## config.mk

```make
export PLATFORM = ihp-sg13g2
export DESIGN_NAME = magnetron_ctrl
export DESIGN_NICKNAME = d
export VERILOG_FILES = /design/src/rtl/mw_pkg.sv /design/src/rtl/btn_sync_edge.sv /design/src/rtl/magnetron_ctrl.sv
export SDC_FILE = /design/constraint.sdc
export NUM_CORES = 1
export LEC_CHECK = 0
export BUFFER_PORTS_ARGS = -buffer_cell sg13g2_buf_4
export CAP_MARGIN = 20
export CORE_UTILIZATION = 25
export CTS_BUF_LIST = sg13g2_buf_8
export CTS_CLUSTER_SIZE = 5
export DETAILED_ROUTE_END_ITERATION = 6
export PLACE_DENSITY = 0.42
export SYNTH_ARGS = -nofsm -noshare
export SYNTH_HDL_FRONTEND = slang
export SYNTH_SLANG_ARGS = --single-unit
```

## constraint.sdc

```tcl
create_clock -name clk -period 1.2 [get_ports clk]
set_clock_uncertainty 0.2 [all_clocks]
set_input_delay 0.18 -clock clk [delete_from_list [all_inputs] [get_ports clk]]
set_output_delay 0.18 -clock clk [all_outputs]
set_load 0.01 [all_outputs]
```

## src/rtl/mw_pkg.sv

```systemverilog
// Shared definitions for the magnetron control stage: FSM states and pulse counter sizing.
package mw_pkg;

    typedef enum logic [2:0] {
        IDLE,
        COOK,
        PAUSE,
        PULSE_SET,
        PULSE_RST
    } mw_state_e;

    localparam int unsigned SYNC_STAGES_DEF = 2;
    localparam int unsigned PULSE_W_MAX     = 15;
    localparam int unsigned PULSE_CNT_W     = 4;

endpackage

```

## src/rtl/btn_sync_edge.sv

```systemverilog
// Panel key conditioning: synchronizer, optional debouncer, rising-edge detector.
// Define MAGNETRON_DEBOUNCE_EN to insert a DEBOUNCE_CYC-sample debouncer after the synchronizer.
module btn_sync_edge
    import mw_pkg::*;
#(
    parameter int unsigned SYNC_STAGES  = SYNC_STAGES_DEF,
    parameter int unsigned DEBOUNCE_CYC = 1000
) (
    input  logic clk,
    input  logic rst_n,
    input  logic btn_in,
    output logic rise
);

    if (SYNC_STAGES < 2 || DEBOUNCE_CYC < 1) begin : g_bad_param
        $error("btn_sync_edge: SYNC_STAGES must be >= 2 and DEBOUNCE_CYC >= 1");
    end

    logic [SYNC_STAGES-1:0] sync_q, sync_d;
    logic                   level;
    logic                   prev_q, prev_d;

    always_comb begin
        sync_d = {sync_q[SYNC_STAGES-2:0], btn_in};
        prev_d = level;
    end

`ifdef MAGNETRON_DEBOUNCE_EN
    localparam int unsigned DB_W = $clog2(DEBOUNCE_CYC + 1);

    logic [DB_W-1:0] db_cnt_q, db_cnt_d;
    logic            stable_q, stable_d;

    // Counter tracks consecutive samples that disagree with the accepted level.
    always_comb begin
        db_cnt_d = '0;
        stable_d = stable_q;
        if (sync_q[SYNC_STAGES-1] != stable_q) begin
            if (db_cnt_q == DB_W'(DEBOUNCE_CYC - 1)) begin
                stable_d = sync_q[SYNC_STAGES-1];
            end else begin
                db_cnt_d = db_cnt_q + 1'b1;
            end
        end
    end

    always_ff @(posedge clk or negedge rst_n) begin
        if (!rst_n) begin
            db_cnt_q <= '0;
            stable_q <= 1'b0;
        end else begin
            db_cnt_q <= db_cnt_d;
            stable_q <= stable_d;
        end
    end

    assign level = stable_q;
`else
    assign level = sync_q[SYNC_STAGES-1];
`endif

    always_ff @(posedge clk or negedge rst_n) begin
        if (!rst_n) begin
            sync_q <= '0;
            prev_q <= 1'b0;
        end else begin
            sync_q <= sync_d;
            prev_q <= prev_d;
        end
    end

    assign rise = level & ~prev_q;

endmodule

```

## src/rtl/magnetron_ctrl.sv

```systemverilog
// Magnetron latch control: cook/pause/idle FSM issuing exclusive set/reset pulses.
// MAGNETRON_DEBOUNCE_EN (see btn_sync_edge) adds key debouncing; door is never debounced.
module magnetron_ctrl
    import mw_pkg::*;
#(
    parameter int unsigned SYNC_STAGES  = SYNC_STAGES_DEF,
    parameter int unsigned PULSE_W      = 2,
    parameter int unsigned DEBOUNCE_CYC = 1000
) (
    input  logic clk,
    input  logic rst_n,
    input  logic start_btn,
    input  logic stop_btn,
    input  logic door_closed,
    input  logic timer_zero,
    output logic mag_set,
    output logic mag_reset,
    output logic cooking,
    output logic paused,
    output logic done
);

    if (PULSE_W < 1 || PULSE_W > PULSE_W_MAX) begin : g_bad_param
        $error("magnetron_ctrl: PULSE_W must be within 1..15");
    end

    localparam logic [PULSE_CNT_W-1:0] PULSE_LAST = PULSE_CNT_W'(PULSE_W - 1);

    logic start_rise, stop_rise, door_ok;
    logic [SYNC_STAGES-1:0] door_sync_q, door_sync_d;

    btn_sync_edge #(.SYNC_STAGES(SYNC_STAGES), .DEBOUNCE_CYC(DEBOUNCE_CYC)) u_start (
        .clk    (clk),
        .rst_n  (rst_n),
        .btn_in (start_btn),
        .rise   (start_rise)
    );

    btn_sync_edge #(.SYNC_STAGES(SYNC_STAGES), .DEBOUNCE_CYC(DEBOUNCE_CYC)) u_stop (
        .clk    (clk),
        .rst_n  (rst_n),
        .btn_in (stop_btn),
        .rise   (stop_rise)
    );

    assign door_sync_d = {door_sync_q[SYNC_STAGES-2:0], door_closed};
    assign door_ok     = door_sync_q[SYNC_STAGES-1];

    mw_state_e              state_q, state_d;
    logic [PULSE_CNT_W-1:0] cnt_q, cnt_d;
    logic                   to_pause_q, to_pause_d;
    logic                   mag_set_q, mag_set_d;
    logic                   mag_reset_q, mag_reset_d;
    logic                   cooking_q, cooking_d;
    logic                   paused_q, paused_d;
    logic                   done_q, done_d;

    always_comb begin
        state_d    = state_q;
        cnt_d      = cnt_q;
        to_pause_d = to_pause_q;
        done_d     = 1'b0;
        unique case (state_q)
            IDLE: begin
                if (!stop_rise && !timer_zero && start_rise && door_ok) begin
                    state_d = PULSE_SET;
                    cnt_d   = PULSE_LAST;
                end
            end
            COOK: begin
                if (!door_ok || stop_rise) begin
                    state_d    = PULSE_RST;
                    cnt_d      = PULSE_LAST;
                    to_pause_d = 1'b1;
                end else if (timer_zero) begin
                    state_d    = PULSE_RST;
                    cnt_d      = PULSE_LAST;
                    to_pause_d = 1'b0;
                    done_d     = 1'b1;
                end
            end
            PAUSE: begin
                // Latch is already reset here, so stop/expiry go straight to IDLE.
                if (stop_rise || timer_zero) begin
                    state_d = IDLE;
                end else if (start_rise && door_ok) begin
                    state_d = PULSE_SET;
                    cnt_d   = PULSE_LAST;
                end
            end
            PULSE_SET: begin
                if (!door_ok) begin
                    state_d    = PULSE_RST;
                    cnt_d      = PULSE_LAST;
                    to_pause_d = 1'b1;
                end else if (cnt_q == '0) begin
                    state_d = COOK;
                end else begin
                    cnt_d = cnt_q - 1'b1;
                end
            end
            PULSE_RST: begin
                if (cnt_q == '0) begin
                    state_d = to_pause_q ? PAUSE : IDLE;
                end else begin
                    cnt_d = cnt_q - 1'b1;
                end
            end
            default: state_d = IDLE;
        endcase

        mag_set_d   = (state_d == PULSE_SET);
        mag_reset_d = (state_d == PULSE_RST);
        cooking_d   = (state_d == COOK) || (state_d == PULSE_SET);
        paused_d    = (state_d == PAUSE) || ((state_d == PULSE_RST) && to_pause_d);
    end

    always_ff @(posedge clk or negedge rst_n) begin
        if (!rst_n) begin
            door_sync_q <= '0;
            state_q     <= IDLE;
            cnt_q       <= '0;
            to_pause_q  <= 1'b0;
            mag_set_q   <= 1'b0;
            mag_reset_q <= 1'b0;
            cooking_q   <= 1'b0;
            paused_q    <= 1'b0;
            done_q      <= 1'b0;
        end else begin
            door_sync_q <= door_sync_d;
            state_q     <= state_d;
            cnt_q       <= cnt_d;
            to_pause_q  <= to_pause_d;
            mag_set_q   <= mag_set_d;
            mag_reset_q <= mag_reset_d;
            cooking_q   <= cooking_d;
            paused_q    <= paused_d;
            done_q      <= done_d;
        end
    end

    assign mag_set   = mag_set_q;
    assign mag_reset = mag_reset_q;
    assign cooking   = cooking_q;
    assign paused    = paused_q;
    assign done      = done_q;

endmodule

```

==> results.yml, run 1 <==
status:
  status: "complete, but fails checks"
  violations: "setup timing"
clocking:
  cts-root-buf: "buf_8"
  numCtsBuffers: 5
  clkLatencyLatePin_ns: 0.14
  htreeDepth: 2
  clockBufferDepth: 2
  cts_tree: "done"
  clk_pin_slew_ns: 0.03
  cts.sinks: 19
placement:
  dp_cells: 105
  hpwl_um: 1820
  port_buffers: 10
  place_ws_ns: -0.0737
  gp_congestion: 0.457
synthesis:
  synth_area_leaders: "dfrbpq_1 63%, nor2_1 7.4%, o21ai_1 3.7%, inv_1 2.6%, nor2b_1 2.5%"
  synth_top_area_cell: "dfrbpq_1"
  yosysWarningCount: 1
  yosys.cell_types.count: 19
  synth_fp_nets: 83
  yosys.area.top_type_share_pct: 63.5
  ys_seq_area_share_pct: 63.5
  syn_inst: 77
  syn_area_per_cell_um2: 19.0
  syn_area_um2: 1470
  postSynthRegisterBits: 19
floorplan:
  die_h_um: 112
  coreArea_um2: 5450
  io_pins: 11
  fp.dieArea_um2: 12400
  die_w_um: 112
  start_util_pct: 26.9
  std_cell_rows: 19
  taps: 0
critical_path:
  end_kind: "register"
  path_class: "reg2reg"
  arrival_ns: 1.08
  critPathMaxStageDelay_ns: 0.18
  startpoint_type: "register"
  cp.required_ns: 1.02
  crit_slowest_cell: "dfrbpq_1"
  critPathTopFamily: "simple AND/OR/NAND/NOR gates"
  path_cells: "nand3b_1 -> or3_1 -> a221oi_1 -> buf_2 -> o21ai_1 -> mux2_1"
  r2r_setup_slack_ns: -0.06
  cp_num_buf_inv: 1
  cp_max_fo: 4
drt:
  vias: 714
  drt_iter0_drc: 58
  post_drt_wl_per_cell_um: 19.9
  ant_nets: 0
  route.detailed.drc: 0
  dr.pass1.iters: 4
  wl_metal2_um: 1320
  wl_metal3_um: 1150
  wl_metal4_um: 43
  wl_um: 2510
  via_per_inst: 5.67
cells_and_area:
  stdcell_count: 126
  diodes: 0
  final_cell_mix: "22 x buf_1, 15 x dfrbpq_1, 13 x nor2_1"
  layout-drive-gt1-share_pct: 22.2
  area_delta_synth_final_pct: 40.8
  finalNetCount: 131
  layout_commonest_cell: "buf_1"
timing:
  tightest_slew_ns: 0.230
  drv_fanout: 0
  setup_violations: 4
  rsz0062_at_grt: "yes"
  final-max-slew-violation-count: 0
  post-route-period-util_pct: 105
  min_period_ns: 1.26
  setup_ws_ns: -0.0591
  max_freq_ghz: 0.794
  maxSlewHeadroom_pct: 90.8
  hold_viol_final: 0
pwr:
  seqPwrFrac_pct: 54.9
  power.static_leakage_nw: 223
  intPower_mw: 1.43
  irDropWorstVdd_uv: 6420
  sw_frac_of_total_pct: 20.6
  pwr-share-clk_pct: 26.9
  powerDensity_nw_per_um2: 870
  pwr-share-comb_pct: 18.2
  p_switching_mw: 0.369
grt:
  antenna_found_initial: 0
  grt_pass1_wl_um: 4100
  grt_pass1_vias: 770
  grt_max_degree: 9
  track_usage_pct: 3.13
  overflow: 0
run:
  cap_viol_max_count: 0
min_path:
  min_path_type: "in2async"
-- sequential cells by signal, indices dropped and copies added, names as in the netlist, 2 cells and up --
name            count
cnt_q               4
door_sync_q         2
state_q             2
u_start.sync_q      2
u_stop.sync_q       2
-- area by class of cell --
type / instances / area (um2)
sequential: 19 / 938
clock inverter: 3 / 16.3
timing repair buffer: 41 / 430
clock buffer: 5 / 118
multi-input combinational: 51 / 524
inverter: 7 / 38.1
fill: 352 / 3380
-- cell families (layout without fill, tap and decap cells) --
kind of cell | after synthesis | in the layout | share of synthesized area (%)
AOI/OAI and AO/OA | 12 | 12 | 8.91
muxes | 1 | 1 | 1.24
and+or+nand+nor | 38 | 38 | 23.8
DFF | 19 | 19 | 63.5
buffers and inverters | 7 | 56 | 2.60
-- metrics by stage --
step | hold WS (ns) | setup TNS [ns] | power, mW | utilization (%) | cell area [um2]
finish | 0.0543 | -0.187 | 1.80 | 37.9 | 2060
global route | 0.0489 | -0.361 | 1.87 | 37.9 | 2060
CTS | 0.0101 | -0.0130 | 1.78 | 36.7 | 2000
detailed placement | -0.0158 | -0.235 | 1.26 | 32.0 | 1750
global placement | -0.0149 | -0.0148 | 1.26 | 32.0 | 1750
floorplan | -0.0164 | 0 | 1.14 | - | 1470
-- Yosys cell counts --
| library cell | n |
|---|---|
| nor4_2 | 1 |
| a221oi_1 | 2 |
| nand2b_1 | 2 |
| and3_1 | 2 |
| o21ai_1 | 6 |
| nor3_1 | 4 |
| a22oi_1 | 2 |
| or3_1 | 2 |
| nand3b_1 | 1 |
| and2_1 | 1 |
| inv_1 | 7 |
| nor4_1 | 2 |
| mux2_1 | 1 |
| dfrbpq_1 | 19 |
| nand2_1 | 3 |
| nor2_1 | 15 |
| nand4_1 | 1 |
| nor2b_1 | 4 |
| a21o_1 | 2 |
-- power groups by stage --
stage,clock [mW],sequential (mW),combinational (mW)
2_1_floorplan,0,0.996,0.141
3_3_place_gp,0,0.987,0.270
3_5_place_dp,0,0.989,0.275
4_1_cts,0.492,0.983,0.301
5_1_grt,0.518,0.993,0.362
6_report,0.483,0.985,0.327
-- metal layers --
metal	GRT usage, %	vias up	part of all wire, %
Metal3	5.44	14	46
Metal4	0	0	1.7
Metal2	7.27	323	53
Metal1	-	377	-
Metal5	0	-	0
-- final timing paths --
kind | start | endpoint | depth (start not counted)
worst max-delay path | u_start.sync_q[1] | cnt_q[2] | 6
min in group clk | u_start.sync_q[1] | u_start.prev_q | 1
max in group asynchronous | rst_n | door_sync_q[0] | 2
worst min-delay path | rst_n | u_stop.sync_q[1] | 1
worst max register to register | u_start.sync_q[1] | cnt_q[2] | 6
worst min register to register | u_start.sync_q[1] | u_start.prev_q | 1
-- timing repair --
action / CTS / global route
resized for setup: 1 / 8
hold buffers: 6 / 0
pin swaps: 2 / 10
hold endpoints to repair: 6 / 0
setup buffers: 1 / 6
endpoints found under the setup margin: 4 / 8
No activity file was read; power rests on OpenSTA's default activity.
==> run 2, diff against run 1 <==
--- a/config.mk
+++ b/config.mk
@@ -5,13 +5,13 @@
 export SDC_FILE = /design/constraint.sdc
 export NUM_CORES = 1
 export LEC_CHECK = 0
-export BUFFER_PORTS_ARGS = -buffer_cell sg13g2_buf_4
 export CAP_MARGIN = 20
 export CORE_UTILIZATION = 25
 export CTS_BUF_LIST = sg13g2_buf_8
 export CTS_CLUSTER_SIZE = 5
 export DETAILED_ROUTE_END_ITERATION = 6
-export PLACE_DENSITY = 0.42
+export DONT_BUFFER_PORTS = 1
+export PLACE_DENSITY = 0.4
 export SYNTH_ARGS = -nofsm -noshare
 export SYNTH_HDL_FRONTEND = slang
 export SYNTH_SLANG_ARGS = --single-unit
==> run 2 against run 1 <==
  * The run ends with hold timing unresolved
  * Critical path depth is the same
  * Clock power is essentially flat
  * Sequential cell count did not move
  * Maximum frequency grew 5.6%
  * Combinational power down 16%
  * Worst hold slack got worse by 0.12 ns
  * Routed wire length down 4.7%
  * Via count decreased by 9.4%
  * Count of clock-buffer cells in the layout did not move
  * Worst setup slack better by 0.067 ns
  * Largest power group unchanged
  * Highest routed layer unchanged
==> results.yml, run 2 (synthesized netlist as in run 1, its figures left out) <==
status:
  status: "complete, but fails checks"
  violations: "hold timing"
pwr:
  power.static_leakage_nw: 233
  total_power_mw: 1.74
  pwr-share-clk_pct: 27.9
  pwr-share-comb_pct: 15.8
  irDropWorstVdd_uv: 3920
  sw_frac_of_total_pct: 19.7
  powerDensity_nw_per_um2: 928
  intPower_mw: 1.40
  seqPwrFrac_pct: 56.3
  p_switching_mw: 0.342
critical_path:
  end_kind: "register"
  r2r_setup_slack_ns: 0.007
  startpoint_type: "register"
  cp.required_ns: 1.02
  arrival_ns: 1.02
  r2r_cells: 6
  path_class: "reg2reg"
  regToRegStartpoint: "door_sync_q[1]"
  cp_max_fo: 4
  timing.rr.end: "cnt_q[1]"
timing:
  hold_viol_final: 19
  max_freq_ghz: 0.839
  hold-worst-slack_ns: -0.0646
  maxSlewHeadroom_pct: 92.0
  drv_fanout: 0
  min_period_ns: 1.19
  final-max-slew-violation-count: 0
  post-route-period-util_pct: 99.4
  setup_ws_ns: 0.00746
  rsz0062_at_grt: "yes"
  tightest_slew_ns: 0.201
  final.setup.tns_ns: 0
  setup_violations: 0
drt:
  wl_metal3_um: 1060
  wl_metal2_um: 1290
  wl_um: 2390
  dr.pass1.iters: 4
  ant_nets: 0
  vias: 647
  post_drt_wl_per_cell_um: 21.5
  route.detailed.drc: 0
  wl_metal4_um: 44
  drt_iter0_drc: 36
  via_per_inst: 5.83
floorplan:
  start_util_pct: 26.9
  coreArea_um2: 5450
  std_cell_rows: 19
  die_w_um: 112
  io_pins: 11
  taps: 0
  die_h_um: 112
  fp.dieArea_um2: 12400
clocking:
  cts_tree: "done"
  cts_hold_buf: 7
  clockBufferDepth: 2
  clkLatencyLatePin_ns: 0.14
  clk_pin_slew_ns: 0.03
  numCtsBuffers: 5
  htreeDepth: 2
  cts-root-buf: "buf_8"
  cts.sinks: 19
cells_and_area:
  diodes: 0
  stdcell_area_um2: 1870
  fillers: 352
  largest-register: "cnt_q"
  layout-drive-gt1-share_pct: 10.8
  final_cell_mix: "18 x dfrbpq_1, 16 x buf_1, 15 x nor2_1"
  finalNetCount: 116
  layout_commonest_cell: "dfrbpq_1"
  area_delta_synth_final_pct: 27.7
  largest_reg_flops: 4
placement:
  gp_congestion: 0.464
  hpwl_um: 1650
  place_ws_ns: -0.0264
  port_buffers: 0
  postPlaceCellArea_um2: 1610
grt:
  antenna_found_initial: 0
  grt_pass1_wl_um: 4230
  grt_pass1_vias: 676
  grt_max_degree: 20
  track_usage_pct: 3.32
  overflow: 0
min_path:
  min_path_type: "in2async"
run:
  cap_viol_max_count: 0
## run 2: worst max-delay path, cell delays in order (launching register included)
cell and delay [ns]:
dfrbpq_2 0.18, nand3b_1 0.11, or3_1 0.16, a221oi_1 0.13, buf_2 0.12, o21ai_1 0.05
a21o_1 0.12
## run 2: worst max path at each step
stage / startpoint / to / slack [ns] / cells after the start
6_report: door_sync_q[1] / cnt_q[1] / 0.007 / 6
5_1_grt: u_start.sync_q[1] / cnt_q[1] / -0.06 / 6
4_1_cts: u_start.sync_q[1] / cnt_q[1] / -0.006 / 6
3_5_place_dp: u_start.sync_q[1] / cnt_q[2] / -0.03 / 6
3_3_place_gp: u_start.sync_q[1] / cnt_q[1] / -0.02 / 6
2_1_floorplan: door_sync_q[1] / cnt_q[2] / 0.002 / 5
## run 2: repair_timing
| item | in CTS | in global routing |
|---|---|---|
| pin swaps | 1 | 1 |
| hold endpoints to repair | 26 | 19 |
| gates resized for setup | 2 | 1 |
| setup buffers | 1 | 0 |
| setup endpoints to repair | 3 | 5 |
## run 2: area by class of cell
class                   count  area (um2)  area share, %
clock inverters             3        16.3          0.872
clock buffers               5         118           6.30
repair buffers             26         263           14.1
multi-input cells          51         504           26.9
inverters                   7        38.1           2.03
flip-flops and latches     19         933           49.8
## run 2: through the flow
step	util, %	cells
floorplan	-	77
global placement	29.5	95
detailed placement	29.5	95
CTS	34.3	111
global route	34.4	111
finish	34.4	111
## run 2: power groups by stage
stage                     registers, mW  clock network (mW)  logic, mW
after detailed placement          0.984                   0      0.254
after CTS                         0.979               0.497      0.273
final                             0.978               0.485      0.274
after global placement            0.988                   0      0.258
after global routing              0.985               0.531      0.313
after floorplan                   0.996                   0      0.141
## run 2: routing by layer
| layer | global-route usage, % | up-vias | part of all wire, % |
|---|---|---|---|
| Metal1 | - | 347 | - |
| Metal2 | 8.74 | 285 | 54 |
| Metal3 | 5.01 | 15 | 44 |
| Metal4 | 0 | 0 | 1.8 |
| Metal5 | 0 | - | 0 |
